### src/rtl/mem_lfsr_bist_ctrl.sv
// mem_lfsr_bist_ctrl: built-in self-test controller for one DEPTH x 1 single-port RAM
// with a 1-cycle registered read. On start it writes an LFSR pattern to every address,
// re-seeds, reads every address back and compares, then reports pass/fail, a saturating
// error count and the first failing address. While idle the host owns the RAM port.
//
// Ports
//   clk, rst_n        clock, asynchronous active-low reset
//   start             begin a test (sampled only when idle)
//   busy              high while writing, reading or draining the compare pipe
//   done              one-cycle pulse at the end of a test
//   pass              last test error-free, held until the next start
//   err_count         number of mismatching addresses (saturating)
//   first_err_addr    address of the first mismatch, 0 if none
//   host_we/addr/data host RAM port, passed through while idle
//   host_q            RAM read data (always mem_q)
//   mem_we/addr/data  RAM port A controls
//   mem_q             RAM port A read data
module mem_lfsr_bist_ctrl #(
  parameter int unsigned        ADDR_W = 11,
  parameter int unsigned        DEPTH  = 2048,
  parameter int unsigned        LFSR_W = 16,
  parameter logic [LFSR_W-1:0]  SEED   = 16'hACE1
) (
  input  logic              clk,
  input  logic              rst_n,
  input  logic              start,
  output logic              busy,
  output logic              done,
  output logic              pass,
  output logic [ADDR_W:0]   err_count,
  output logic [ADDR_W-1:0] first_err_addr,
  input  logic              host_we,
  input  logic [ADDR_W-1:0] host_addr,
  input  logic              host_data,
  output logic              host_q,
  output logic              mem_we,
  output logic [ADDR_W-1:0] mem_addr,
  output logic              mem_data,
  input  logic              mem_q
);

  // An all-zero seed would lock the LFSR, so it is replaced by 1.
  localparam logic [LFSR_W-1:0] SeedEff  = (SEED == '0) ? LFSR_W'(1) : SEED;
  localparam logic [ADDR_W-1:0] LastAddr = ADDR_W'(DEPTH - 1);

  typedef enum logic [2:0] {StIdle, StWrite, StRead, StDrain, StDone} state_e;

  state_e              state_q;
  logic [LFSR_W-1:0]   lfsr_q;
  logic [ADDR_W-1:0]   addr_q;
  logic                pipe_vld_q;
  logic                pipe_exp_q;
  logic [ADDR_W-1:0]   pipe_addr_q;

  logic [LFSR_W-1:0]   lfsr_next;
  logic                mismatch;

  // Fibonacci LFSR, x^16+x^14+x^13+x^11+1 (right-shifting form, taps at bits 0,2,3,5).
  assign lfsr_next = {lfsr_q[0] ^ lfsr_q[2] ^ lfsr_q[3] ^ lfsr_q[5], lfsr_q[LFSR_W-1:1]};

  // mem_q belongs to the address registered into the pipe on the previous edge.
  assign mismatch = pipe_vld_q & (mem_q ^ pipe_exp_q);

  assign host_q = mem_q;

  always_comb begin
    mem_we   = 1'b0;
    mem_addr = '0;
    mem_data = 1'b0;
    unique case (state_q)
      StIdle: begin
        mem_we   = host_we;
        mem_addr = host_addr;
        mem_data = host_data;
      end
      StWrite: begin
        mem_we   = 1'b1;
        mem_addr = addr_q;
        mem_data = lfsr_q[0];
      end
      StRead:  mem_addr = addr_q;
      default: ;
    endcase
  end

  always_ff @(posedge clk or negedge rst_n) begin
    if (!rst_n) begin
      state_q        <= StIdle;
      lfsr_q         <= SeedEff;
      addr_q         <= '0;
      pipe_vld_q     <= 1'b0;
      pipe_exp_q     <= 1'b0;
      pipe_addr_q    <= '0;
      busy           <= 1'b0;
      done           <= 1'b0;
      pass           <= 1'b0;
      err_count      <= '0;
      first_err_addr <= '0;
    end else begin
      done       <= 1'b0;
      pipe_vld_q <= 1'b0;

      if (mismatch) begin
        // err_count never returns to zero within a run, so zero marks the first miss.
        if (err_count == '0) first_err_addr <= pipe_addr_q;
        if (err_count != '1) err_count <= err_count + 1'b1;
      end

      unique case (state_q)
        StIdle: begin
          if (start) begin
            lfsr_q         <= SeedEff;
            addr_q         <= '0;
            err_count      <= '0;
            first_err_addr <= '0;
            pass           <= 1'b0;
            busy           <= 1'b1;
            state_q        <= StWrite;
          end
        end
        StWrite: begin
          if (addr_q == LastAddr) begin
            addr_q  <= '0;
            lfsr_q  <= SeedEff;
            state_q <= StRead;
          end else begin
            addr_q <= addr_q + 1'b1;
            lfsr_q <= lfsr_next;
          end
        end
        StRead: begin
          pipe_vld_q  <= 1'b1;
          pipe_exp_q  <= lfsr_q[0];
          pipe_addr_q <= addr_q;
          lfsr_q      <= lfsr_next;
          if (addr_q == LastAddr) begin
            addr_q  <= '0;
            state_q <= StDrain;
          end else begin
            addr_q <= addr_q + 1'b1;
          end
        end
        StDrain: begin
          // Include the final compare happening this cycle in the verdict.
          busy    <= 1'b0;
          done    <= 1'b1;
          pass    <= (err_count == '0) && !mismatch;
          state_q <= StDone;
        end
        StDone:  state_q <= StIdle;
        default: state_q <= StIdle;
      endcase
    end
  end

endmodule

### config.mk
export PLATFORM = ihp-sg13g2
export DESIGN_NAME = mem_lfsr_bist_ctrl
export DESIGN_NICKNAME = d
export VERILOG_FILES = /design/src/rtl/mem_lfsr_bist_ctrl.sv
export SDC_FILE = /design/constraint.sdc
export NUM_CORES = 1
export LEC_CHECK = 0
export ABC_AREA = 1
export BUFFER_PORTS_ARGS = -buffer_cell sg13g2_buf_4
export CAP_MARGIN = 20
export CORE_ASPECT_RATIO = 1.5
export CORE_MARGIN = 24
export CORE_UTILIZATION = 30
export CTS_CLUSTER_DIAMETER = 200
export DETAILED_ROUTE_END_ITERATION = 7
export SYNTH_ARGS = -nofsm -noshare
export SYNTH_HDL_FRONTEND = slang
export SYNTH_SLANG_ARGS = --single-unit
### constraint.sdc
create_clock -name clk -period 2.9 [get_ports clk]
set_clock_uncertainty 0.1 [all_clocks]
set_input_delay 0.145 -clock clk [delete_from_list [all_inputs] [get_ports clk]]
set_output_delay 0.145 -clock clk [all_outputs]
set_load 0.02 [all_outputs]
=== Word level (Yosys, flattened, before mapping) ===
Cells that the tools add are included.

* Input port bits: 17
* Word-level logic and storage cells: 65
* Register bits: 69

* $add $sub $neg: 2
* Mux-type cells: 27
* Eq/ne operators: 8
* Bitwise gates (word level): 5
* Reductions and logical operators: 12

{| class="wikitable"
|+ Operators with widths
! kind !! count
|-
| 11-bit two-way mux || 6
|-
| 12-bit two-way mux || 4
|-
| 16-bit case mux with 3 select lines || 1
|-
| 11-bit case mux with 2 select lines || 2
|-
| 16-bit two-way mux || 2
|-
| 12-bit by 1-bit adder with 12-bit output, second input constant || 1
|-
| 12-bit zero test || 1
|-
| 12-bit != test, second input constant || 1
|-
| 3-bit case mux with 4 select lines || 1
|-
| 11-bit by 1-bit adder with 11-bit output, second input constant || 1
|-
| 11-bit == test, second input constant || 1
|-
| 3-bit two-way mux || 3
|-
| 1-bit case mux with 2 select lines || 4
|-
| 3-bit by 2-bit == test with 1-bit output, second input constant || 2
|-
| 2-bit != test, second input constant || 3
|-
| 2-bit AND reduction || 3
|-
| 1-bit two-way mux || 4
|-
| 2-bit nonzero test || 2
|-
| 1-bit XOR || 4
|-
| 3-bit by 1-bit == test with 1-bit output, second input constant || 1
|-
| 3-bit zero test || 1
|-
| 3-bit AND reduction || 1
|-
| 3-bit nonzero test || 1
|-
| 2-bit OR reduction || 1
|-
| 3 further kinds || 3
|}

=== Depth between registers and ports, before layout ===
Gate-level depths: netlist of the first run.

* Depth in word-level cells: 5
* Mapped depth: 9

=== Worst setup path after synthesis of the first run ===
OpenSTA, ideal clock, no wires.

* Path type: register to register
* Start: register err_count[2]
* End: register err_count[10]
* Library setup time: 0.128 ns
* Period minus slack after synthesis: 1.292 ns
* Arrival time: 1.064 ns
* Path slack: 1.608 ns
* Stages on the path, launching flop included: 9
* Data required time: 2.672 ns
* Cells stage by stage: dfrbpq_1 > inv_1 > nor4_1 > and2_1 > nand2_1 > nor2_1 > nand2_1 > xor2_1 > a21oi_1

* Longest elaborated chain between the ends: 5

{| class="wikitable"
|+ RTL lines
! element !! RTL line !! text
|-
| start: declaration || 30 || <nowiki>output logic [ADDR_W:0] err_count,</nowiki>
|-
| start signal: assignment || 106 || <nowiki>if (err_count != '1) err_count <= err_count + 1'b1;</nowiki>
|-
| 12-bit by 1-bit adder with 12-bit output / 12-bit != test (equally long branches) || 106 ||
|-
| 12-bit two-way mux * || 106 ||
|-
| 12-bit two-way mux * || 103 || <nowiki>if (mismatch) begin</nowiki>
|-
| 12-bit two-way mux || 111 || <nowiki>if (start) begin</nowiki>
|-
| 12-bit two-way mux * || 109 || <nowiki>unique case (state_q)</nowiki>
|}

Every way passes the cells marked *; elsewhere a longest branch is shown, timed or not.
A chain may end at the register's enable or synchronous reset.

=== Worst setup path in the final report of the first run ===
* Start: register state_q[1]
* End: output port mem_addr[2]

* Longest elaborated chain between the ends: 3

{| class="wikitable"
|+ RTL lines
! element !! RTL line !! text
|-
| start: declaration || 48 || <nowiki>state_e state_q;</nowiki>
|-
| start signal: assignment || 88 || <nowiki>state_q <= StIdle;</nowiki>
|-
| start signal: assignment || 118 || <nowiki>state_q <= StWrite;</nowiki>
|-
| start signal: assignment || 125 || <nowiki>state_q <= StRead;</nowiki>
|-
| 3-bit by 2-bit == test with 1-bit output / 3-bit by 1-bit == test with 1-bit output (equally long branches) || 70 || <nowiki>unique case (state_q)</nowiki>
|-
| 2-bit OR reduction (no source line) || - ||
|-
| 11-bit case mux with 2 select lines * || 70 ||
|-
| end: declaration || 37 || <nowiki>output logic [ADDR_W-1:0] mem_addr,</nowiki>
|}

Marks and branches as above.

==> reports/summary.log, run 1 <==
qor: outcome.status complete, but fails checks
qor: outcome.failed_checks fanout limit
qor: grt.grt_first_pass_wirelength 17.7 mm
qor: route.via_per_inst 5.74
qor: clock_tree.clockBufferDepth 2
qor: worst_setup_path.crit_cells 6
qor: worst_setup_path.endpoint_of_the_lowest_slack_register_to_register_path first_err_addr[2]
qor: route.detailroute.wirelength.metal3 4.84 mm
qor: place.placed_cell_area 6770 um2
qor: grt.track_usage 4.50%
qor: die.floorplan.tapcells 0
qor: place.placer_s_final_routability_congestion_estimate 0.529
qor: die.initial_core_util 31.1%
qor: clock_tree.postCtsResizedCells 0
qor: sta.timing.final.crit_share 56.8%
qor: grt.antenna_violations_before_repair 0
qor: sta.grt_setup_unrepaired no
qor: die.top_level_ports 57
qor: worst_setup_path.worst_flop_to_flop_path_startpoint state_q[2]
qor: sta.period_minus_ws_final 1.65 ns
qor: synthesis.ys_dominant_reg_cell dfrbpq_1
qor: sta.final_total_negative_setup_slack 0 ns
qor: worst_hold_path.hold_path_depth 5
qor: worst_setup_path.endpoint_kind output port
qor: grt.globalRoute.totalOverflow 0
qor: finish.antenna-diode-count 0
qor: sta.setup-violations-final 0
qor: die.fp.dieArea 35800 um2
qor: power.p_leak 766 nW
qor: job.maxCapViolations 0
qor: route.drtIter0Drc 121
qor: worst_setup_path.worstPathRequired 2.65 ns
qor: die.die_width 163 um
qor: finish.area_growth_syn_to_layout 28.6%
qor: route.wl 11.2 mm
qor: power.combinationalPowerShare 1.8%
qor: worst_setup_path.timing.critical_path.from state_q[1]
qor: worst_setup_path.cp.buffers_inverters 3
qor: clock_tree.cts.repair_timing.setup_buffer_count 0
qor: worst_setup_path.cp_cell_sequence inv_1 -> nand2_2 -> nand2_1 -> buf_1 -> o21ai_1 -> buf_4
qor: power.power_density 326 nW/um2
qor: worst_setup_path.crit_path_max_fanout 8
qor: route.routed_length_on_metal2 6.16 mm
qor: finish.drive_gt1_share 17.3%
qor: sta.hold_viol_final 0
qor: die.row_count 44
qor: synthesis.synthesis.area_per_instance 15.8 um2
qor: place.place_hpwl 8.84 mm
qor: clock_tree.worst_skew_pair.late_latency 0.30 ns
qor: worst_setup_path.worst-r2r-setup-slack 1.30 ns
qor: worst_hold_path.hold_end err_count[0]
qor: synthesis.yosys_warnings 1
qor: clock_tree.clk_transition_reported_paths 0.03 ns
qor: route.wl_metal4 217 um
qor: route.firstDrtPassIters 4
qor: sta.slew-limit-headroom 87.6%
qor: sta.max_freq 0.607 GHz
qor: place.numPortBuffers 56
qor: clock_tree.tritoncts_clock_tree done
qor: clock_tree.cts_root_buffer buf_8
qor: clock_tree.cts_htree_levels 4
qor: clock_tree.clock-sinks 69
qor: worst_setup_path.worst_setup_path_start_kind register
qor: grt.largest_net_degree_at_the_start_of_global_routing 17
qor: finish.nNetsFinal 481
qor: finish.utilization 40.0%
qor: synthesis.synth_cell_type_count 28
qor: synthesis.yosys_register_bits 69
qor: worst_hold_path.worst_hold_startpoint mem_q
qor: worst_setup_path.crit_arrival 1.40 ns
qor: sta.worst_slew_pin_slew 0.311 ns
qor: route.final_antenna_net_count 0
qor: route.drc 0
qor: die.die_y 220 um
qor: power.p_sw 0.357 mW
qor: synthesis.synthCells 374
qor: synthesis.syn_nets 391
qor: power.internal_power 2.13 mW
qor: power.design_power_total 2.48 mW
qor: worst_setup_path.critical_path_class reg -> out
qor: sta.finalMaxSlewViolations 0
qor: worst_setup_path.r2r_cells 8
qor: clock_tree.cts_made_buffers 17
qor: power.share_seq_of_total_power 51.2%
qor: worst_setup_path.critical_path.max_stage_delay 0.23 ns
qor: route.post_drt_wl_per_cell 23.7 um
qor: power.power.share.clock 47.0%
qor: route.vias 2717
qor: power.swShare 14.4%
qor: synthesis.syn-cell-area 5920 um2
qor: die.placeableCoreArea 19000 um2
qor: sta.pins_over_their_fanout_limit 1
qor: worst_hold_path.worstHoldPathType in -> reg
qor: synthesis.yosysSeqAreaShare 57.1%
qor: power.vdd_ir_drop_max 3.64 mV
qor: worst_setup_path.critPathSlowestCell buf_1
qor: grt.via_count_of_the_first_global_routing_pass 2728
qor: worst_setup_path.cell_family_with_most_cp_delay buffers and inverters
qor: finish.final_cell_area 7610 um2
==> flip-flops by register name (all words and copies together), names as in the netlist <==
name and flops:
addr_q 11, busy 1, done 1, err_count 12, first_err_addr 11, lfsr_q 16, pass 1, pipe_addr_q 11
pipe_exp_q 1, pipe_vld_q 1, state_q 3
==> power by group through the flow <==
stage | sequential, mW | clock, mW | combinational [mW]
4_1_cts | 1.27 | 1.18 | 0.0465
2_1_floorplan | 1.28 | 0 | 0.00675
3_3_place_gp | 1.28 | 0 | 0.0438
6_report | 1.27 | 1.17 | 0.0454
5_1_grt | 1.27 | 1.22 | 0.0500
3_5_place_dp | 1.28 | 0 | 0.0444
==> placed cells by master, fill, tap and decap left out, types with 3 or more instances in the layout <==
master    Yosys  final
xnor2_1       7      7
buf_16        0     16
nor3_1        5      5
o21ai_1      47     47
nand3_1      25     25
inv_1        54     65
buf_1        10     28
dfrbpq_1     69     69
nor2_1       14     14
a21oi_1      34     34
buf_4         1     56
nand4_1       8      8
nand2_1      76     76
inv_2         3      3
==> logic make-up after synthesis <==
| kind of cell | share of synthesized area, % |
|---|---|
| flip-flops | 57.1 |
| buffers and inverters | 8.34 |
| AO/OA/AOI/OAI | 12.9 |
| XOR/XNOR | 1.96 |
| AND/OR/NAND/NOR | 19.7 |
==> synth_stat cells (3+ instances only) <==
library cell   n  area share (%)
nand2_1       76             9.3
dfrbpq_1      69              57
inv_1         54             5.0
o21ai_1       47             7.2
a21oi_1       34             5.2
nand3_1       25             3.8
nor2_1        14             1.7
buf_1         10             1.2
nand4_1        8             1.5
xnor2_1        7             1.7
nor3_1         5            0.77
buf_8          3             1.2
inv_2          3            0.37
==> per-stage QoR <==
step	cells	hold WS, ns	setup WS [ns]
2_1_floorplan	374	0.126	1.61
3_3_place_gp	443	0.175	1.36
3_5_place_dp	443	0.180	1.31
4_1_cts	473	0.152	1.23
5_1_grt	473	0.193	1.10
6_report	473	0.160	1.25
==> layout make-up <==
class                   instances  area (um2)
multi-input cells             232        2040
clock inverters                11        59.9
flip-flops and latches         69        3380
repair buffers                 86        1050
inverters                      58         327
fillers                      1163       11400
clock buffers                  17         749
==> worst register-to-register path, delay by kind of cell, from the launching register on <==
kind            cells  stage delay (ns)
compound gates      2             0.14
buf+inv             3             0.51
flops               1             0.21
simple gates        3             0.53
==> per-layer routing <==
layer | vias to the layer above | share of wire [%] | GRT usage, %
Metal1 | 1458 | - | -
Metal2 | 1218 | 55 | 11.7
Metal3 | 41 | 43 | 6.77
Metal4 | 0 | 1.9 | 0.101
Metal5 | - | 0 | 0
==> repair_timing <==
item | 4_1_cts | 5_1_grt
hold buffers | 2 | 0
hold endpoints to repair | 5 | 0
setup endpoints to repair | 0 | 0
==> worst max path at each step <==
stage / end / slack (ns)
floorplan: err_count[10] / 1.61
global placement: lfsr_q[11] / 1.36
detailed placement: first_err_addr[2] / 1.31
CTS: mem_addr[2] / 1.23
global route: mem_addr[2] / 1.10
finish: mem_addr[2] / 1.25
Power figures use the tool's default switching activity.
==> run 2, diff against run 1 <==
ABC_AREA = 0   (was 1)
clock period = 1.6 ns   (was 2.9 ns; I/O delays follow)
==> reports/summary.log, run 2 <==
qor: synthesis.ys_dominant_reg_cell dfrbpq_1
qor: sta.slew-limit-headroom 87.5%
qor: synthesis.syn-cell-area 6060 um2
qor: clock_tree.cts_root_buffer buf_8
qor: worst_setup_path.endpoint_kind output port
qor: finish.drive_gt1_share 18.9%
qor: die.top_level_ports 57
qor: clock_tree.tritoncts_clock_tree done
qor: worst_setup_path.crit_path_max_fanout 8
qor: sta.timing.final.crit_share 93.7%
qor: power.swShare 19.1%
qor: worst_setup_path.worst_setup_path_start_kind register
qor: worst_setup_path.critical_path.max_stage_delay 0.23 ns
qor: worst_setup_path.cell_family_with_most_cp_delay buffers and inverters
qor: outcome.failed_checks fanout limit
qor: synthesis.synthTopCellsByArea dfrbpq_1 56%, o21ai_1 6.7%, a21oi_1 3.7%
qor: die.fp.dieArea 36400 um2
qor: place.place_hpwl 9.24 mm
qor: synthesis.synth_top_area_share 55.7%
qor: finish.mostFrequentLayoutCells 68 x dfrbpq_1, 58 x buf_4, 45 x o21ai_1, 38 x inv_1, 37 x buf_1
qor: synthesis.yosys.area.top_type dfrbpq_1
qor: power.p_leak 795 nW
qor: clock_tree.clk_transition_reported_paths 0.03 ns
qor: clock_tree.cts_made_buffers 17
qor: clock_tree.clock-sinks 69
qor: die.die_y 222 um
qor: sta.finalMaxSlewViolations 0
qor: sta.worst_slew_pin_slew 0.313 ns
qor: worst_setup_path.cp_cell_sequence xor2_1 -> nor2b_1 -> buf_2 -> buf_2 -> a22oi_1 -> inv_1 -> buf_4
qor: power.p_sw 1.08 mW
qor: sta.hold_viol_final 0
qor: route.firstDrtPassIters 4
qor: route.dr.max_layer_used Metal4
qor: grt.track_usage 4.68%
qor: route.drtIter0Drc 203
qor: finish.largest_register lfsr_q
qor: synthesis.yosys_warnings 1
qor: power.combinationalPowerShare 11.9%
qor: power.internal_power 4.57 mW
qor: worst_setup_path.worstPathRequired 1.42 ns
qor: synthesis.synth_cell_type_count 30
qor: synthesis.synthCells 346
qor: worst_setup_path.r2r_cells 5
qor: clock_tree.clockBufferDepth 2
qor: worst_setup_path.crit_cells 7
qor: grt.grt_first_pass_wirelength 19.1 mm
qor: sta.max_freq 0.667 GHz
qor: synthesis.most_frequent_cells_after_synthesis 69 x dfrbpq_1, 45 x o21ai_1, 29 x nand2_1, 27 x inv_1, 25 x a21oi_1
qor: worst_setup_path.critPathSlowestCell dfrbpq_1
qor: die.placeableCoreArea 19700 um2
qor: grt.globalRoute.totalOverflow 0
qor: finish.nNetsFinal 462
qor: finish.layout_commonest_cell dfrbpq_1
qor: route.vias 2865
qor: power.share_seq_of_total_power 50.8%
qor: die.floorplan.tapcells 0
qor: synthesis.synthesis.area_per_instance 17.5 um2
qor: synthesis.yosys_register_bits 69
qor: power.power.share.clock 37.3%
qor: outcome.status complete, but fails checks
qor: finish.utilization 39.8%
qor: route.post_drt_wl_per_cell 26.1 um
qor: route.final_antenna_net_count 0
qor: route.detailroute.wirelength.metal3 5.05 mm
qor: route.drc 0
qor: power.power_density 721 nW/um2
qor: synthesis.yosys.cell_count.top_type dfrbpq_1
qor: route.wl 11.8 mm
qor: die.row_count 45
qor: grt.via_count_of_the_first_global_routing_pass 2904
qor: finish.antenna-diode-count 0
qor: die.die_width 164 um
qor: grt.antenna_violations_before_repair 0
qor: finish.largest_register_ff_count 16
qor: finish.area_growth_syn_to_layout 29.1%
qor: route.via_per_inst 6.31
qor: synthesis.syn_nets 363
qor: grt.largest_net_degree_at_the_start_of_global_routing 17
qor: sta.pins_over_their_fanout_limit 1
qor: sta.period_minus_ws_final 1.50 ns
qor: route.routed_length_on_metal2 6.48 mm
qor: sta.setup-violations-final 0
qor: route.wl_metal4 310 um
qor: clock_tree.worst_skew_pair.late_latency 0.29 ns
qor: worst_setup_path.cpMostUsedCell buf_2
qor: worst_setup_path.crit_arrival 1.32 ns
qor: synthesis.yosysSeqAreaShare 55.7%
qor: power.vdd_ir_drop_max 9.45 mV
qor: die.initial_core_util 30.8%
qor: worst_setup_path.critical_path_class reg -> out
qor: finish.top_regs lfsr_q: 16 flops, err_count: 12 flops
qor: worst_setup_path.cp.buffers_inverters 4
qor: power.design_power_total 5.64 mW
qor: job.maxCapViolations 0
qor: place.placer_s_final_routability_congestion_estimate 0.513
qor: place.numPortBuffers 56
qor: worst_hold_path.worstHoldPathType in -> async
qor: clock_tree.cts_htree_levels 4
run 2: final timing paths:
check	start	to	slack, ns
max in group asynchronous	rst_n	addr_q[9]	1.01
worst min register to register	lfsr_q[1]	lfsr_q[0]	0.18
min in group clk	mem_q	err_count[2]	0.11
worst max register to register	err_count[5]	first_err_addr[7]	0.16
worst max-delay path	state_q[0]	mem_addr[7]	0.10
worst min-delay path	rst_n	err_count[7]	0.06
run 2: timing repair:
| item | 4_1_cts | 5_1_grt |
|---|---|---|
| endpoints found under the hold margin | 4 | 0 |
| setup buffers | 0 | 1 |
| hold buffers | 1 | 0 |
| resized for setup | 3 | 4 |
| setup endpoints to repair | 11 | 11 |
| pin swaps | 0 | 1 |
run 2: power by group through the flow:
stage               logic (mW)  registers [mW]  clock network, mW
global route             0.757            2.89               2.21
finish                   0.672            2.87               2.10
global placement         0.662            2.88                  0
detailed placement       0.674            2.89                  0
floorplan                0.344            2.89                  0
CTS                      0.684            2.87               2.14
run 2: cell type report:
cell class	instances	area, um2
flip-flops and latches	69	3380
clock buffers	17	749
inverters	27	147
repair buffers	103	1190
clock inverters	11	59.9
multi-input cells	227	2300
fillers	1206	11800
run 2: routing by layer:
layer,vias up,global-route usage (%)
Metal1,1488,-
Metal2,1324,12.2
Metal3,53,6.94
Metal4,0,0.186
Metal5,-,0
run 2: logic make-up after synthesis:
group | share of synthesized area [%]
buf+inv | 6.31
xor+xnor | 1.92
flops | 55.7
simple gates | 18.1
mux | 3.29
compound gates | 14.7
run 2: through the flow:
stage	cells	hold slack [ns]	worst slack, ns	area [um2]	setup TNS, ns
2_1_floorplan	346	0.0616	0.353	6060	0
3_3_place_gp	424	0.163	0.202	6980	0
3_5_place_dp	424	0.171	0.181	6980	0
4_1_cts	453	0.0567	0.0182	7810	0
5_1_grt	454	0.0623	-0.00725	7830	-0.0136
6_report	454	0.0629	0.101	7830	0
==> run 3, diff against run 2 <==
CELL_PAD_IN_SITES_DETAIL_PLACEMENT = 0   (was not set)
CELL_PAD_IN_SITES_GLOBAL_PLACEMENT = 1   (was not set)
PLACE_DENSITY_LB_ADDON = 0.1   (was not set)
==> reports/summary.log, run 3 (synthesized netlist as in run 2, its figures left out) <==
qor: route.firstDrtPassIters 4
qor: finish.area_growth_syn_to_layout 29.4%
qor: finish.largest_register_ff_count 16
qor: worst_hold_path.hold_path_depth 5
qor: worst_setup_path.worst-r2r-setup-slack 0.22 ns
qor: worst_setup_path.worst_flop_to_flop_path_startpoint err_count[5]
qor: die.row_count 45
qor: sta.final_total_negative_setup_slack 0 ns
qor: outcome.failed_checks fanout limit
qor: clock_tree.cts_htree_levels 4
qor: worst_hold_path.hold_end err_count[2]
qor: route.wl_metal4 232 um
qor: clock_tree.clock-sinks 69
qor: worst_setup_path.endpoint_kind output port
qor: finish.nNetsFinal 463
qor: clock_tree.worst_skew_pair.late_latency 0.29 ns
qor: route.final_antenna_net_count 0
qor: finish.mostFrequentLayoutCells 67 x dfrbpq_1, 58 x buf_4, 45 x o21ai_1, 38 x inv_1, 38 x buf_1
qor: finish.antenna-diode-count 0
qor: sta.period_minus_ws_final 1.46 ns
qor: worst_setup_path.worstPathRequired 1.42 ns
qor: grt.track_usage 4.93%
qor: grt.grt_first_pass_wirelength 19.7 mm
qor: route.drc 0
qor: outcome.status complete, but fails checks
qor: worst_setup_path.crit_path_max_fanout 8
qor: finish.top_regs lfsr_q: 16 flops, err_count: 12 flops
qor: sta.grt_setup_unrepaired no
qor: clock_tree.clk_transition_reported_paths 0.03 ns
qor: worst_setup_path.endpoint_of_the_lowest_slack_register_to_register_path first_err_addr[4]
qor: job.maxCapViolations 0
qor: die.die_width 164 um
qor: grt.globalRoute.totalOverflow 0
qor: sta.pins_over_their_fanout_limit 1
qor: grt.via_count_of_the_first_global_routing_pass 2865
qor: worst_setup_path.critical_path_class reg -> out
qor: route.routed_length_on_metal2 7.06 mm
qor: route.wl 12.6 mm
qor: clock_tree.cts_made_buffers 17
qor: sta.slew-limit-headroom 87.8%
qor: sta.worst_slew_pin_slew 0.307 ns
qor: place.placer_s_final_routability_congestion_estimate 0.506
qor: finish.layout_commonest_cell dfrbpq_1
qor: power.p_leak 789 nW
qor: sta.timing.final.crit_share 91.2%
qor: die.placeableCoreArea 19700 um2
qor: sta.finalMaxSlewViolations 0
qor: route.post_drt_wl_per_cell 27.7 um
qor: place.place_hpwl 9.82 mm
qor: die.die_y 222 um
qor: worst_hold_path.worst_hold_startpoint mem_q
qor: worst_setup_path.r2r_cells 5
qor: finish.drive_gt1_share 19.1%
qor: route.detailroute.wirelength.metal3 5.32 mm
qor: worst_setup_path.worst_setup_path_start_kind register
qor: power.power_density 720 nW/um2
qor: sta.setup-violations-final 0
qor: die.initial_core_util 30.8%
qor: place.numPortBuffers 56
qor: finish.largest_register lfsr_q
qor: grt.antenna_violations_before_repair 0
qor: route.vias 2790
qor: place.placed_cell_area 6980 um2
qor: route.via_per_inst 6.13
qor: sta.hold_viol_final 0
qor: die.floorplan.tapcells 0
qor: die.top_level_ports 57
qor: power.vdd_ir_drop_max 7.47 mV
qor: grt.largest_net_degree_at_the_start_of_global_routing 17
qor: worst_setup_path.crit_arrival 1.28 ns
qor: finish.fill_cells 1236
qor: clock_tree.tritoncts_clock_tree done
qor: route.drtIter0Drc 118
qor: sta.max_freq 0.685 GHz
qor: clock_tree.cts_root_buffer buf_8
qor: worst_hold_path.worstHoldPathType in -> reg
qor: die.fp.dieArea 36400 um2
qor: finish.final_cell_area 7850 um2
qor: clock_tree.clockBufferDepth 2
run 3: cell type report:
type / count / area (um2) / area share, %
Sequential cell: 69 / 3380 / 43.1
Multi-Input combinational cell: 227 / 2300 / 29.4
Timing Repair Buffer: 104 / 1200 / 15.3
Clock buffer: 17 / 749 / 9.55
Inverter: 27 / 147 / 1.87
Clock inverter: 11 / 59.9 / 0.763
run 3: worst max path at each step:
| stage | endpoint | depth (start not counted) | slack (ns) | startpoint |
|---|---|---|---|---|
| 4_1_cts | mem_addr[0] | 7 | 0.004 | state_q[1] |
| 3_5_place_dp | first_err_addr[4] | 5 | 0.19 | err_count[5] |
| 5_1_grt | mem_addr[10] | 7 | 0.02 | state_q[1] |
| 6_report | mem_addr[1] | 7 | 0.14 | state_q[1] |
| 3_3_place_gp | first_err_addr[3] | 5 | 0.19 | err_count[5] |
| 2_1_floorplan | err_count[10] | 4 | 0.35 | err_count[2] |
run 3: critical path, cell delays in order, from the launching register on:
cell and delay [ns]:
dfrbpq_2 0.22, xor2_1 0.14, nor2b_2 0.15, buf_4 0.13
buf_2 0.12, a22oi_1 0.08, inv_1 0.05, buf_4 0.10
run 3: repair_timing:
action                                  in CTS  in global routing
hold buffers                                 2                  0
endpoints found under the hold margin       10                  0
pin swaps                                    0                  1
endpoints found under the setup margin      11                 11
gates resized for setup                      2                  7
setup buffers                                0                  0
run 3: routing by layer:
layer	vias to the layer above	track usage [%]	part of all wire [%]
Metal3	28	7.34	42
Metal2	1268	12.9	56
Metal5	-	0	0
Metal4	0	0.0870	1.8
Metal1	1494	-	-
run 3: power breakdown:
group	total, mW	switching, mW	internal, mW
combinational	0.645	0.337	0.307
clock	2.12	0.609	1.51
sequential	2.88	0.143	2.74
total	5.65	1.09	4.56
run 3: metrics by stage:
stage                     utilization [%]  worst slack (ns)  total power, mW  std cells  hold WS, ns
after floorplan                         -             0.353             3.23        346       0.0616
after global placement               35.5             0.186             3.56        425        0.167
after detailed placement             35.5             0.186             3.56        425        0.165
after CTS                            39.8           0.00443             5.71        455       0.0934
after global routing                 39.9            0.0212             5.88        455        0.116
final                                39.9             0.141             5.65        455        0.111
